### src/rtl/cpu_pkg.sv
// Shared CPU definitions: datapath width, reset PC and the fetch queue entry.
package cpu_pkg;

    localparam int unsigned WORD_W = 32;
    localparam logic [WORD_W-1:0] RESET_PC_DEFAULT = '0;

    typedef struct packed {
        logic [WORD_W-1:0] instr;
        logic [WORD_W-1:0] pc;
    } fetch_entry_t;

endpackage

### src/rtl/fetch_unit_if.sv
// Fetch-side buses: instruction memory read port and the decode handshake.
interface fetch_unit_if;
    import cpu_pkg::*;

    logic              imem_req;
    logic [WORD_W-1:0] imem_addr;
    logic [WORD_W-1:0] imem_rdata;
    logic              out_valid;
    logic              out_ready;
    logic [WORD_W-1:0] out_instr;
    logic [WORD_W-1:0] out_pc;
    logic [WORD_W-1:0] out_pc_plus4;

    modport master (
        output imem_req, imem_addr,
        input  imem_rdata,
        output out_valid, out_instr, out_pc, out_pc_plus4,
        input  out_ready
    );

    modport slave (
        input  imem_req, imem_addr,
        output imem_rdata,
        input  out_valid, out_instr, out_pc, out_pc_plus4,
        output out_ready
    );

endinterface

### src/rtl/fetch_queue.sv
// Circular FIFO of fetch_entry_t with flush; storage resets to zero so the
// head reads as pc 0 / instr 0 out of reset.
module fetch_queue
    import cpu_pkg::*;
#(
    parameter int unsigned DEPTH = 2
) (
    input  logic                         clk,
    input  logic                         reset_n,
    input  logic                         push,
    input  fetch_entry_t                 push_data,
    input  logic                         pop,
    input  logic                         flush,
    output fetch_entry_t                 head,
    output logic [$clog2(DEPTH+1)-1:0]   count,
    output logic                         full,
    output logic                         empty
);

    localparam int unsigned PTR_W = (DEPTH > 1) ? $clog2(DEPTH) : 1;
    localparam int unsigned CNT_W = $clog2(DEPTH+1);

    fetch_entry_t         entries [DEPTH];
    logic [PTR_W-1:0]     head_ptr;
    logic [PTR_W-1:0]     tail_ptr;
    logic                 do_push;
    logic                 do_pop;

    function automatic logic [PTR_W-1:0] ptr_inc(input logic [PTR_W-1:0] p);
        return (p == PTR_W'(DEPTH-1)) ? '0 : p + 1'b1;
    endfunction

    assign full    = (count == CNT_W'(DEPTH));
    assign empty   = (count == '0);
    assign do_pop  = pop && !empty;
    assign do_push = push && (!full || do_pop);
    assign head    = entries[head_ptr];

    always_ff @(posedge clk or negedge reset_n) begin
        if (!reset_n) begin
            for (int unsigned i = 0; i < DEPTH; i++) begin
                entries[i] <= '0;
            end
            head_ptr <= '0;
            tail_ptr <= '0;
            count    <= '0;
        end else if (flush) begin
            head_ptr <= '0;
            tail_ptr <= '0;
            count    <= '0;
        end else begin
            if (do_push) begin
                entries[tail_ptr] <= push_data;
                tail_ptr          <= ptr_inc(tail_ptr);
            end
            if (do_pop) begin
                head_ptr <= ptr_inc(head_ptr);
            end
            case ({do_push, do_pop})
                2'b10:   count <= count + 1'b1;
                2'b01:   count <= count - 1'b1;
                default: count <= count;
            endcase
        end
    end

endmodule

### src/rtl/fetch_unit.sv
// Instruction fetch: owns the PC, issues word reads, buffers responses and
// handles redirects with an epoch tag so stale responses are discarded.
module fetch_unit
    import cpu_pkg::*;
#(
    parameter logic [WORD_W-1:0] RESET_PC = RESET_PC_DEFAULT,
    parameter int unsigned       DEPTH    = 2
) (
    input  logic               clk,
    input  logic               reset_n,
    fetch_unit_if.master       fetch_bus,
    input  logic               redirect,
    input  logic [WORD_W-1:0]  redirect_target,
    output logic               fetch_fault
);

    localparam int unsigned CNT_W = $clog2(DEPTH+1);

    logic [WORD_W-1:0] fetch_pc;
    logic [WORD_W-1:0] inflight_pc;
    logic              inflight;
    logic              inflight_epoch;
    logic              epoch;
    logic              fault;

    logic [CNT_W-1:0]  q_count;
    logic              q_full;
    logic              q_empty;
    fetch_entry_t      q_head;
    fetch_entry_t      resp_entry;
    logic              accept;
    logic              resp_push;
    logic              issue;
    logic [CNT_W:0]    occupancy;

    assign accept = fetch_bus.out_valid && fetch_bus.out_ready;

    // A head being accepted this cycle frees its slot, which keeps a 2-deep
    // queue streaming one instruction per cycle without overflowing.
    assign occupancy = {1'b0, q_count}
                     + {{CNT_W{1'b0}}, inflight}
                     - {{CNT_W{1'b0}}, accept};

    assign issue = reset_n && !fault && !redirect && (occupancy < (CNT_W+1)'(DEPTH));

    assign resp_push  = inflight && (inflight_epoch == epoch) && !redirect && !fault;
    assign resp_entry = '{instr: fetch_bus.imem_rdata, pc: inflight_pc};

    fetch_queue #(.DEPTH(DEPTH)) u_queue (
        .clk       (clk),
        .reset_n   (reset_n),
        .push      (resp_push),
        .push_data (resp_entry),
        .pop       (accept),
        .flush     (redirect || fault),
        .head      (q_head),
        .count     (q_count),
        .full      (q_full),
        .empty     (q_empty)
    );

    always_ff @(posedge clk or negedge reset_n) begin
        if (!reset_n) begin
            fetch_pc       <= RESET_PC;
            inflight_pc    <= '0;
            inflight       <= 1'b0;
            inflight_epoch <= 1'b0;
            epoch          <= 1'b0;
            fault          <= 1'b0;
        end else begin
            inflight <= issue;
            if (issue) begin
                inflight_pc    <= fetch_pc;
                inflight_epoch <= epoch;
                fetch_pc       <= fetch_pc + 32'd4;
            end
            if (redirect && !fault) begin
                epoch    <= ~epoch;
                fetch_pc <= {redirect_target[WORD_W-1:2], 2'b00};
                if (redirect_target[1:0] != 2'b00) begin
                    fault <= 1'b1;
                end
            end
        end
    end

    assign fetch_bus.imem_req     = issue;
    assign fetch_bus.imem_addr    = fetch_pc;
    assign fetch_bus.out_valid    = !q_empty && !fault;
    assign fetch_bus.out_instr    = q_head.instr;
    assign fetch_bus.out_pc       = q_head.pc;
    assign fetch_bus.out_pc_plus4 = q_head.pc + 32'd4;
    assign fetch_fault            = fault;

endmodule

### src/flat_wrapper.sv
// flat-port wrapper written by rule: the top's interface ports become plain ports
module fetch_unit_flat import cpu_pkg::*;
#(
    parameter logic [WORD_W-1:0] RESET_PC = RESET_PC_DEFAULT,
    parameter int unsigned       DEPTH    = 2
)
  (clk, reset_n, redirect, redirect_target, fetch_fault, fetch_bus_imem_req, fetch_bus_imem_addr, fetch_bus_imem_rdata, fetch_bus_out_valid, fetch_bus_out_instr, fetch_bus_out_pc, fetch_bus_out_pc_plus4, fetch_bus_out_ready);
  fetch_unit_if fetch_bus_i ();
  input  logic clk;
  input  logic reset_n;
  input  logic redirect;
  input  logic [WORD_W-1:0] redirect_target;
  output logic fetch_fault;
  output wire logic [$bits(fetch_bus_i.imem_req)-1:0] fetch_bus_imem_req;
  output wire logic [$bits(fetch_bus_i.imem_addr)-1:0] fetch_bus_imem_addr;
  input wire logic [$bits(fetch_bus_i.imem_rdata)-1:0] fetch_bus_imem_rdata;
  output wire logic [$bits(fetch_bus_i.out_valid)-1:0] fetch_bus_out_valid;
  output wire logic [$bits(fetch_bus_i.out_instr)-1:0] fetch_bus_out_instr;
  output wire logic [$bits(fetch_bus_i.out_pc)-1:0] fetch_bus_out_pc;
  output wire logic [$bits(fetch_bus_i.out_pc_plus4)-1:0] fetch_bus_out_pc_plus4;
  input wire logic [$bits(fetch_bus_i.out_ready)-1:0] fetch_bus_out_ready;
  assign fetch_bus_imem_req = fetch_bus_i.imem_req;
  assign fetch_bus_imem_addr = fetch_bus_i.imem_addr;
  assign fetch_bus_i.imem_rdata = fetch_bus_imem_rdata;
  assign fetch_bus_out_valid = fetch_bus_i.out_valid;
  assign fetch_bus_out_instr = fetch_bus_i.out_instr;
  assign fetch_bus_out_pc = fetch_bus_i.out_pc;
  assign fetch_bus_out_pc_plus4 = fetch_bus_i.out_pc_plus4;
  assign fetch_bus_i.out_ready = fetch_bus_out_ready;
  fetch_unit #(.RESET_PC(RESET_PC), .DEPTH(DEPTH)) u_core (.clk(clk), .reset_n(reset_n), .fetch_bus(fetch_bus_i), .redirect(redirect), .redirect_target(redirect_target), .fetch_fault(fetch_fault));
endmodule
### config.mk
export PLATFORM = ihp-sg13g2
export DESIGN_NAME = fetch_unit_flat
export DESIGN_NICKNAME = d
export VERILOG_FILES = /design/src/rtl/cpu_pkg.sv /design/src/rtl/fetch_unit_if.sv /design/src/rtl/fetch_queue.sv /design/src/rtl/fetch_unit.sv /design/src/flat_wrapper.sv
export SDC_FILE = /design/constraint.sdc
export NUM_CORES = 1
export LEC_CHECK = 0
export ABC_AREA = 1
export BUFFER_PORTS_ARGS = -buffer_cell sg13g2_buf_1
export CAP_MARGIN = 20
export CORE_MARGIN = 25
export CORE_UTILIZATION = 52
export DETAILED_ROUTE_END_ITERATION = 8
export PLACE_DENSITY_LB_ADDON = 0.25
export SLEW_MARGIN = 10
export SYNTH_ARGS = -nofsm -noshare
export SYNTH_HDL_FRONTEND = slang
export SYNTH_SLANG_ARGS = --single-unit
### constraint.sdc
create_clock -name clk -period 3.2 [get_ports clk]
set_input_delay 0.8 -clock clk [delete_from_list [all_inputs] [get_ports clk]]
set_output_delay 0.8 -clock clk [all_outputs]
set_load 0.01 [all_outputs]
==> results of run 1 <==
## cells by family after synthesis
logic type	share of synthesized area (%)
AO/OA/AOI/OAI	11.22
AND/OR/NAND/NOR	18.85
buffers and inverters	7.357
flip-flops	55.43
XOR/XNOR	2.823
multiplexers	4.277
other	0.04277
## layout by cell type (no fill, tap or decap), types with 16 or more instances in the layout
cell type    n
buf_16      16
inv_1      141
nand2_1    216
buf_2       35
a21oi_1     19
nand2b_1    43
buf_8       35
mux2_1      40
buf_1      372
nor2_1      47
o21ai_1    179
nand3_1     45
xnor2_1     26
dfrbpq_1   191
## worst paths after layout
path	startpoint	end	slack (ps)	depth (start not counted)
max	u_core.u_queue.head_ptr	fetch_bus_out_pc_plus4[3]	-490	27
min	u_core.u_queue.entries[26]	u_core.u_queue.entries[26]	280	2
max reg2reg	u_core.fetch_bus.imem_addr[2]	u_core.fetch_bus.imem_addr[29]	730	17
min reg2reg	u_core.u_queue.entries[26]	u_core.u_queue.entries[26]	280	2
max in group asynchronous	reset_n	u_core.u_queue.entries[107]	1190	7
min in group asynchronous	reset_n	u_core.u_queue.entries[84]	890	2
## through the flow
step / util, % / instance area [µm²]
2_1_floorplan: - / 17000
3_3_place_gp: 58.66 / 18760
3_5_place_dp: 58.66 / 18760
4_1_cts: 64.65 / 20670
5_1_grt: 66.18 / 21160
6_report: 66.18 / 21160
## synthesized netlist by cell type
cell type | instances | area (µm²)
nand2_2 | 5 | 54.43
nand3b_1 | 1 | 12.70
and2_1 | 3 | 27.22
a22oi_1 | 3 | 32.55
o21ai_1 | 179 | 1624
buf_1 | 61 | 442.7
nand3_1 | 45 | 408.2
xor2_1 | 7 | 101.6
nor2_1 | 50 | 362.9
tielo | 1 | 7.258
nand2b_1 | 43 | 390.1
a21o_1 | 1 | 12.70
buf_8 | 1 | 23.59
nor4_1 | 1 | 10.89
nor3_2 | 3 | 48.99
nand2_1 | 220 | 1597
buf_4 | 1 | 14.52
nor2b_1 | 4 | 36.29
inv_1 | 141 | 767.5
dfrbpq_1 | 192 | 9406
xnor2_1 | 26 | 377.4
a221oi_1 | 3 | 43.55
nor2_2 | 8 | 87.09
nand4_1 | 5 | 54.43
mux2_1 | 40 | 725.8
nor3_1 | 12 | 108.9
a21oi_1 | 21 | 190.5
## repair_timing
| item | CTS | global route |
|---|---|---|
| hold endpoints to repair | 0 | 0 |
| gates resized for setup | 25 | 26 |
| endpoints found under the setup margin | 14 | 17 |
| setup buffers | 47 | 84 |
| pin swaps | 13 | 16 |
## registers in the layout, summed over array words and instances (netlist names), 2 cells and up
name	count
u_core.fetch_bus.imem_addr	30
u_core.inflight_pc	30
u_core.u_queue.count	2
u_core.u_queue.entries	124
## layout make-up
| type | instances | share of cell area, % |
|---|---|---|
| flip-flops and latches | 192 | 44.45 |
| tie cells | 6 | 0.2058 |
| clock buffers | 49 | 7.107 |
| inverters | 141 | 3.627 |
| multi-input cells | 680 | 29.99 |
| repair buffers | 411 | 14.62 |
## routing by layer
metal	vias to the layer above	GRT usage [%]	share of wire, %
Metal1	4396	-	-
Metal2	3760	19.99	50
Metal3	194	14.46	46
Metal4	6	0	3.5
Metal5	-	0	0.039
## critical path, stage by stage, from the launching register on
cell and delay [ps]:
dfrbpq_2 210, o21ai_1 200, buf_1 120, buf_1 90
buf_1 100, buf_1 80, buf_1 70, buf_1 60
buf_1 60, buf_1 70, buf_1 100, buf_1 100
buf_1 80, buf_1 60, buf_1 70, buf_1 80
buf_1 90, buf_1 90, buf_1 80, buf_1 60
buf_1 70, buf_1 80, buf_1 80, buf_1 70
buf_1 60, buf_2 80, xor2_1 100, buf_2 100
## where the power goes
| group | total (µW) | internal, µW | switching, µW |
|---|---|---|---|
| Combinational | 608 | 238 | 370 |
| Sequential | 3650 | 3530 | 120 |
| Clock | 2200 | 1480 | 714 |
==> out/metrics.yaml, run 1 <==
required_ps: 2400
globalplace.congestion: 0.5495
critPathMaxFanout: 7
cp.arrival_ps: 2890
clock_latency_ps: 380
die_h_um: 230.6
leakagePower_uw: 0.8068
finalHoldViolCount: 0
clockBufferDepth: 3
crit_path_end_kind: "output port"
rsz0062_at_grt: "true"
port_buffers: 192
areaGrowthSynthToFinish_pct: 24.72
die_area_mm2: 0.05319
holdWs_ps: 283.7
clk_pin_slew_ps: 30
dr.pass1.iters: 5
grt_overflow_total: 0
placed_cells: 1326
hpwl_um: 27130
grt_pass1_vias: 8438
htreeDepth: 5
n_antenna_cell: 0
drt-total-wl_um: 36310
cts.sinks: 192
synth_cell_types: 27
cts_root_buf: "buf_8"
maxCapViolCount: 0
total_power_uw: 6456
viasPerCell: 5.650
wl_metal4_um: 1259
io_pins: 199
drive_gt1_share_pct: 7.776
fin_nets: 1549
finClkSkew_ps: 7.072
tap_cells: 0
multiInputGateArea_mm2: 0.006347
nFillCells: 1585
maxSlewHeadroom_pct: 86.10
maxSlewViolCount: 0
drcViolationCount: 0
drv_fanout: 1
cts_hold_buf: 0
max_freq_ghz: 0.2711
ir_worst_vdd_mv: 5.869
grt_max_degree: 17
avgSynthCellArea_um2: 15.76
initial_core_util_pct: 53.06
row_count: 47
tritoncts: "built"
routedWlPerCell_um: 24.55
tns_ps: -3129
status: "finished, violations left"
path_class: "reg2out"
grt_use_total_pct: 8.479
drtAntennaViolNets: 0
violations: "fanout limit, setup timing"
regArea_mm2: 0.009408
ys_warn_count: 1
synth_seq_cells: 192
hold_path_class: "reg2reg"
tightest_slew_ps: 348.5
coreArea_mm2: 0.03198
final.period_utilization_pct: 115.3
final.setup.worst_slack_ps: -488.5
numCtsBuffers: 49
metal2_length_um: 18200
die_x_um: 230.6
setup_viol: 17
grt_pass1_wl_um: 54060
syn_area_mm2: 0.01697
place_ws_ps: -21.88
antenna_found_initial: 0
synth_cells: 1077
dr.first_iter.drc_count: 438
vias: 8356
min_period_ps: 3689
synth_seq_area_share_pct: 55.43
powerDensity_mw_per_mm2: 305.1
instances_no_fill: 1479
dr_wl_metal3_um: 16840
start_kind: "flip-flop"
Power figures use the tool's default switching activity.
==> run 2, diff against run 1 <==
--- a/config.mk
+++ b/config.mk
@@ -15,4 +15,5 @@
 export SLEW_MARGIN = 10
 export SYNTH_ARGS = -nofsm -noshare
 export SYNTH_HDL_FRONTEND = slang
+export SYNTH_HIERARCHICAL = 1
 export SYNTH_SLANG_ARGS = --single-unit
==> run 2 against run 1 <==
The run still ends with fanout limit, setup timing unresolved. Synthesized cell count shrank 5.3%. Via count decreased by 6.6%. Die area increased by 4.6%. Final cell count decreased by 6.8%. Setup slack better by 230 ps. Global-route usage decreased by 0.24 points. Maximum frequency grew 6.6%. Cell area fell by 0.39%. Combinational power is 82% lower. Total power is 12% lower. Core utilization down 3.5 points. Hold slack better by 1.1 ps. Largest power group unchanged. Highest routed layer is now Metal4.
==> out/metrics.yaml, run 2 <==
drcViolationCount: 0
final.period_utilization_pct: 108.2
maxSlewViolCount: 0
start_kind: "flip-flop"
placed_cells: 1277
max_stage_delay_ps: 220
r2r_slack_ps: 780
syn_area_mm2: 0.01798
hpwl_um: 27020
path_class: "reg2out"
cts_root_buf: "buf_8"
hold_depth: 2
viasPerCell: 5.663
numCtsBuffers: 49
grt_overflow_total: 0
tritoncts: "built"
grt_max_degree: 17
tightest_slew_ps: 475.0
worstRegToRegCells: 14
place_ws_ps: -134.9
clk_pin_slew_ps: 30
clockBufferDepth: 3
port_buffers: 196
antenna_found_initial: 0
required_ps: 2400
crit_top_cell: "buf_1"
row_count: 48
tap_cells: 0
ir_worst_vdd_mv: 4.631
die_x_um: 235.9
ys_warn_count: 5
final.setup.worst_slack_ps: -261.1
drive_gt1_share_pct: 10.67
min_period_ps: 3461
status: "finished, violations left"
drv_fanout: 1
areaGrowthSynthToFinish_pct: 17.27
die_area_mm2: 0.05566
layout_commonest_cell: "buf_1"
finClkSkew_ps: 5.405
n_antenna_cell: 0
avgSynthCellArea_um2: 17.62
globalplace.congestion: 0.5601
leakagePower_uw: 0.9069
critPathMaxFanout: 5
grt_pass1_wl_um: 52910
setup_viol: 6
violations: "fanout limit, setup timing"
powerDensity_mw_per_mm2: 268.9
clock_latency_ps: 380
cp_top_family: "buffers and inverters"
regMostFlops: "u_core/u_queue/entries"
vias: 7803
most-common-layout-cells: "buf_1 (335), dfrbpq_1 (195), o21ai_1 (186)"
hold_path_class: "reg2reg"
timing.rr.end: "u_core/fetch_bus.imem_addr[30]"
hp-start: "u_core/inflight_pc[7]"
grt_use_total_pct: 8.240
total_power_uw: 5668
worstPathBufferInverterCount: 24
fin_nets: 1444
min_to: "u_core/inflight_pc[7]"
cts_hold_buf: 0
routedWlPerCell_um: 25.24
nFillCells: 1723
die_h_um: 235.9
rsz0062_at_grt: "true"
synth_cells: 1020
dr.pass1.iters: 5
finalHoldViolCount: 0
cts.sinks: 196
r2r-start: "u_core/fetch_bus.imem_addr[2]"
crit_path_end_kind: "output port"
cp.arrival_ps: 2660
cp_slowest_cell: "dfrbpq_2"
initial_core_util_pct: 53.47
io_pins: 199
instances_no_fill: 1378
max_freq_ghz: 0.2889
grt_pass1_vias: 8099
maxCapViolCount: 0
dr.first_iter.drc_count: 385
drtAntennaViolNets: 0
drt-total-wl_um: 34780
largest_reg_flops: 128
htreeDepth: 5
coreArea_mm2: 0.03362
maxSlewHeadroom_pct: 81.06
run 2: timing repair:
| action | CTS | global route |
|---|---|---|
| setup buffers | 45 | 13 |
| pin swaps | 7 | 6 |
| setup endpoints to repair | 10 | 11 |
| gates resized for setup | 14 | 6 |
| gates cloned | 0 | 0 |
run 2: metrics by stage:
stage          hold slack, ps  TNS [ps]  utilization, %  instance area [µm²]
5_1_grt                 299.5     -2759           62.71                21080
3_5_place_dp            281.0    -405.2           56.96                19150
4_1_cts                 289.7     -1354           62.56                21030
6_report                284.9    -966.1           62.71                21080
2_1_floorplan           266.3         0               -                18000
3_3_place_gp            275.8    -161.6           56.96                19150
run 2: where the power goes:
part	internal, µW	switching [µW]	total (µW)
sequential	3320	12.0	3330
combinational	35.5	72.8	108
clock	1490	739	2230
run 2: metal layers:
| metal | track usage, % | wire, µm |
|---|---|---|
| Metal2 | 19.50 | 17930 |
| Metal4 | 0.5522 | 1079 |
| Metal5 | 0 | 0 |
| Metal3 | 13.56 | 15770 |
run 2: area by class of cell:
type                            count  area [µm²]  area share, %
Clock buffer                       49        1504          7.135
Clock inverter                      4       21.77         0.1033
Inverter                          127       693.1          3.288
Multi-Input combinational cell    641        6577          31.20
Sequential cell                   196        9604          45.56
Tie cell                            4       29.03         0.1377
Timing Repair Buffer              357        2651          12.58
run 2: how the worst max path moves through the flow:
stage | cells past startpoint | endpoint | slack (ps) | start
after global routing | 21 | fetch_bus_out_pc_plus4[29] | -450 | u_core/u_queue/head_ptr
after detailed placement | 18 | fetch_bus_out_pc_plus4[31] | -130 | u_core/u_queue/head_ptr
final | 29 | fetch_bus_out_pc_plus4[6] | -260 | u_core/u_queue/head_ptr
after global placement | 17 | fetch_bus_out_pc_plus4[29] | -60 | u_core/u_queue/head_ptr
after CTS | 21 | fetch_bus_out_pc_plus4[30] | -240 | u_core/u_queue/head_ptr
after floorplan | 20 | fetch_bus_out_pc_plus4[31] | 60 | u_core/u_queue/head_ptr
run 2: worst min-delay path: stages, from the launching register on:
cell	delay [ps]
dfrbpq_1	170
nand2_1	40
o21ai_1	40
==> run 3, diff against run 2 <==
==> constraint.sdc (replaced) <==
create_clock -name clk -period 3.4 [get_ports clk]
set_input_delay 0.85 -clock clk [delete_from_list [all_inputs] [get_ports clk]]
set_output_delay 0.85 -clock clk [all_outputs]
set_load 0.01 [all_outputs]
==> run 3 against run 2 <==
The flow still finishes with violations (fanout limit, setup timing). Die area did not move. Clock power is 6% lower. Critical path depth down 1.
==> out/metrics.yaml, run 3 (synthesis gave the netlist of run 2 again) <==
htreeDepth: 5
grt_overflow_total: 0
cts_root_buf: "buf_8"
regMostFlops: "u_core/u_queue/entries"
maxSlewHeadroom_pct: 84.61
tritoncts: "built"
globalplace.congestion: 0.5571
maxSlewViolCount: 0
violations: "fanout limit, setup timing"
vias: 7931
min_period_ps: 3466
max_freq_ghz: 0.2885
grt_pass1_vias: 8276
initial_core_util_pct: 53.47
grt_max_degree: 17
most-common-layout-cells: "buf_1 (331), dfrbpq_1 (195), o21ai_1 (186)"
viasPerCell: 5.781
numCtsBuffers: 49
io_pins: 199
required_ps: 2550
n_antenna_cell: 0
critPathMaxFanout: 6
hpwl_um: 27370
die_area_mm2: 0.05566
die_h_um: 235.9
max_stage_delay_ps: 210
die_x_um: 235.9
tap_cells: 0
port_buffers: 196
cp_slowest_cell: "dfrbpq_2"
clock_latency_ps: 370
status: "finished, violations left"
place_ws_ps: -27.49
hold_depth: 2
clk_pin_slew_ps: 30
setup_viol: 5
instances_no_fill: 1372
rsz0062_at_grt: "true"
dr.pass1.iters: 4
grt_use_total_pct: 8.374
finalHoldViolCount: 0
antenna_found_initial: 0
coreArea_mm2: 0.03362
largest_reg_flops: 128
crit_path_end_kind: "output port"
dr.first_iter.drc_count: 373
path_class: "reg2out"
drcViolationCount: 0
cts.sinks: 196
routedWlPerCell_um: 25.70
hold_path_class: "reg2reg"
powerDensity_mw_per_mm2: 253.4
drv_fanout: 1
drtAntennaViolNets: 0
ir_worst_vdd_mv: 3.768
fin_util_pct: 62.53
cp.arrival_ps: 2620
clockBufferDepth: 3
place_area_mm2: 0.01911
final_cell_area_mm2: 0.02102
crit_top_cell: "buf_1"
fin_nets: 1438
tns_ps: -271.7
tightest_slew_ps: 386.0
final.setup.worst_slack_ps: -66.22
leakagePower_uw: 0.9043
drt-total-wl_um: 35260
maxCapViolCount: 0
row_count: 48
placed_cells: 1273
areaGrowthSynthToFinish_pct: 16.94
drive_gt1_share_pct: 10.64
final.period_utilization_pct: 101.9
start_kind: "flip-flop"
layout_commonest_cell: "buf_1"
grt_pass1_wl_um: 54120
worstRegToRegCells: 14
finClkSkew_ps: 4.445
## run 3: cell count changes in the layout (fill, tap and decap cells not counted), sizes merged
| cell | change |
|---|---|
| buf | -6 |
## run 3: report_power, final
group / internal (µW) / switching [µW] / total (µW)
Clock: 1400 / 686 / 2090
Sequential: 3120 / 11.4 / 3140
Combinational: 33.7 / 70.0 / 104
Total: 4560 / 767 / 5330
## run 3: worst max-delay path, delay by kind of cell, from the launching register on
| family | cells | cell delay, ps |
|---|---|---|
| xor+xnor | 1 | 110 |
| buf+inv | 24 | 1610 |
| flops | 1 | 210 |
| mux | 1 | 170 |
| simple gates | 2 | 130 |
## run 3: metrics by stage
stage | total power, µW | hold slack (ps)
after global routing | 5463 | 296.0
after floorplan | 3194 | 266.3
after global placement | 3266 | 274.8
final | 5326 | 285.5
after detailed placement | 3267 | 280.9
after CTS | 5354 | 289.8
## run 3: layout make-up
| class | count | area, µm² |
|---|---|---|
| multi-input cells | 641 | 6579 |
| repair buffers | 351 | 2589 |
| clock inverters | 4 | 21.77 |
| flip-flops and latches | 196 | 9604 |
| inverters | 127 | 693.1 |
| fillers | 1716 | 12600 |
| clock buffers | 49 | 1504 |
| tie cells | 4 | 29.03 |
## run 3: what timing repair did
action                                  CTS  global route
pin swaps                                 6             9
hold buffers                              0             0
setup buffers                            42             7
resized for setup                         8            13
endpoints found under the setup margin    8             9
## run 3: worst paths after layout
check	endpoint	start	slack [ps]
max	fetch_bus_out_pc_plus4[5]	u_core/u_queue/head_ptr	-70
min	u_core/u_queue/entries[42]	u_core/u_queue/entries[42]	290
max reg2reg	u_core/fetch_bus.imem_addr[30]	u_core/fetch_bus.imem_addr[2]	980
min reg2reg	u_core/u_queue/entries[42]	u_core/u_queue/entries[42]	290
max in group asynchronous	u_core/u_queue/entries[125]	reset_n	1310
min in group asynchronous	u_core/fetch_bus.imem_addr[5]	reset_n	750
## run 3: metal layers
metal	vias up	part of all wire, %	GRT usage, %	routed length (µm)
Metal5	-	0	0	0
Metal1	4195	-	-	-
Metal4	0	3.1	0.5680	1098
Metal3	117	46	13.75	16160
Metal2	3619	51	19.86	18000
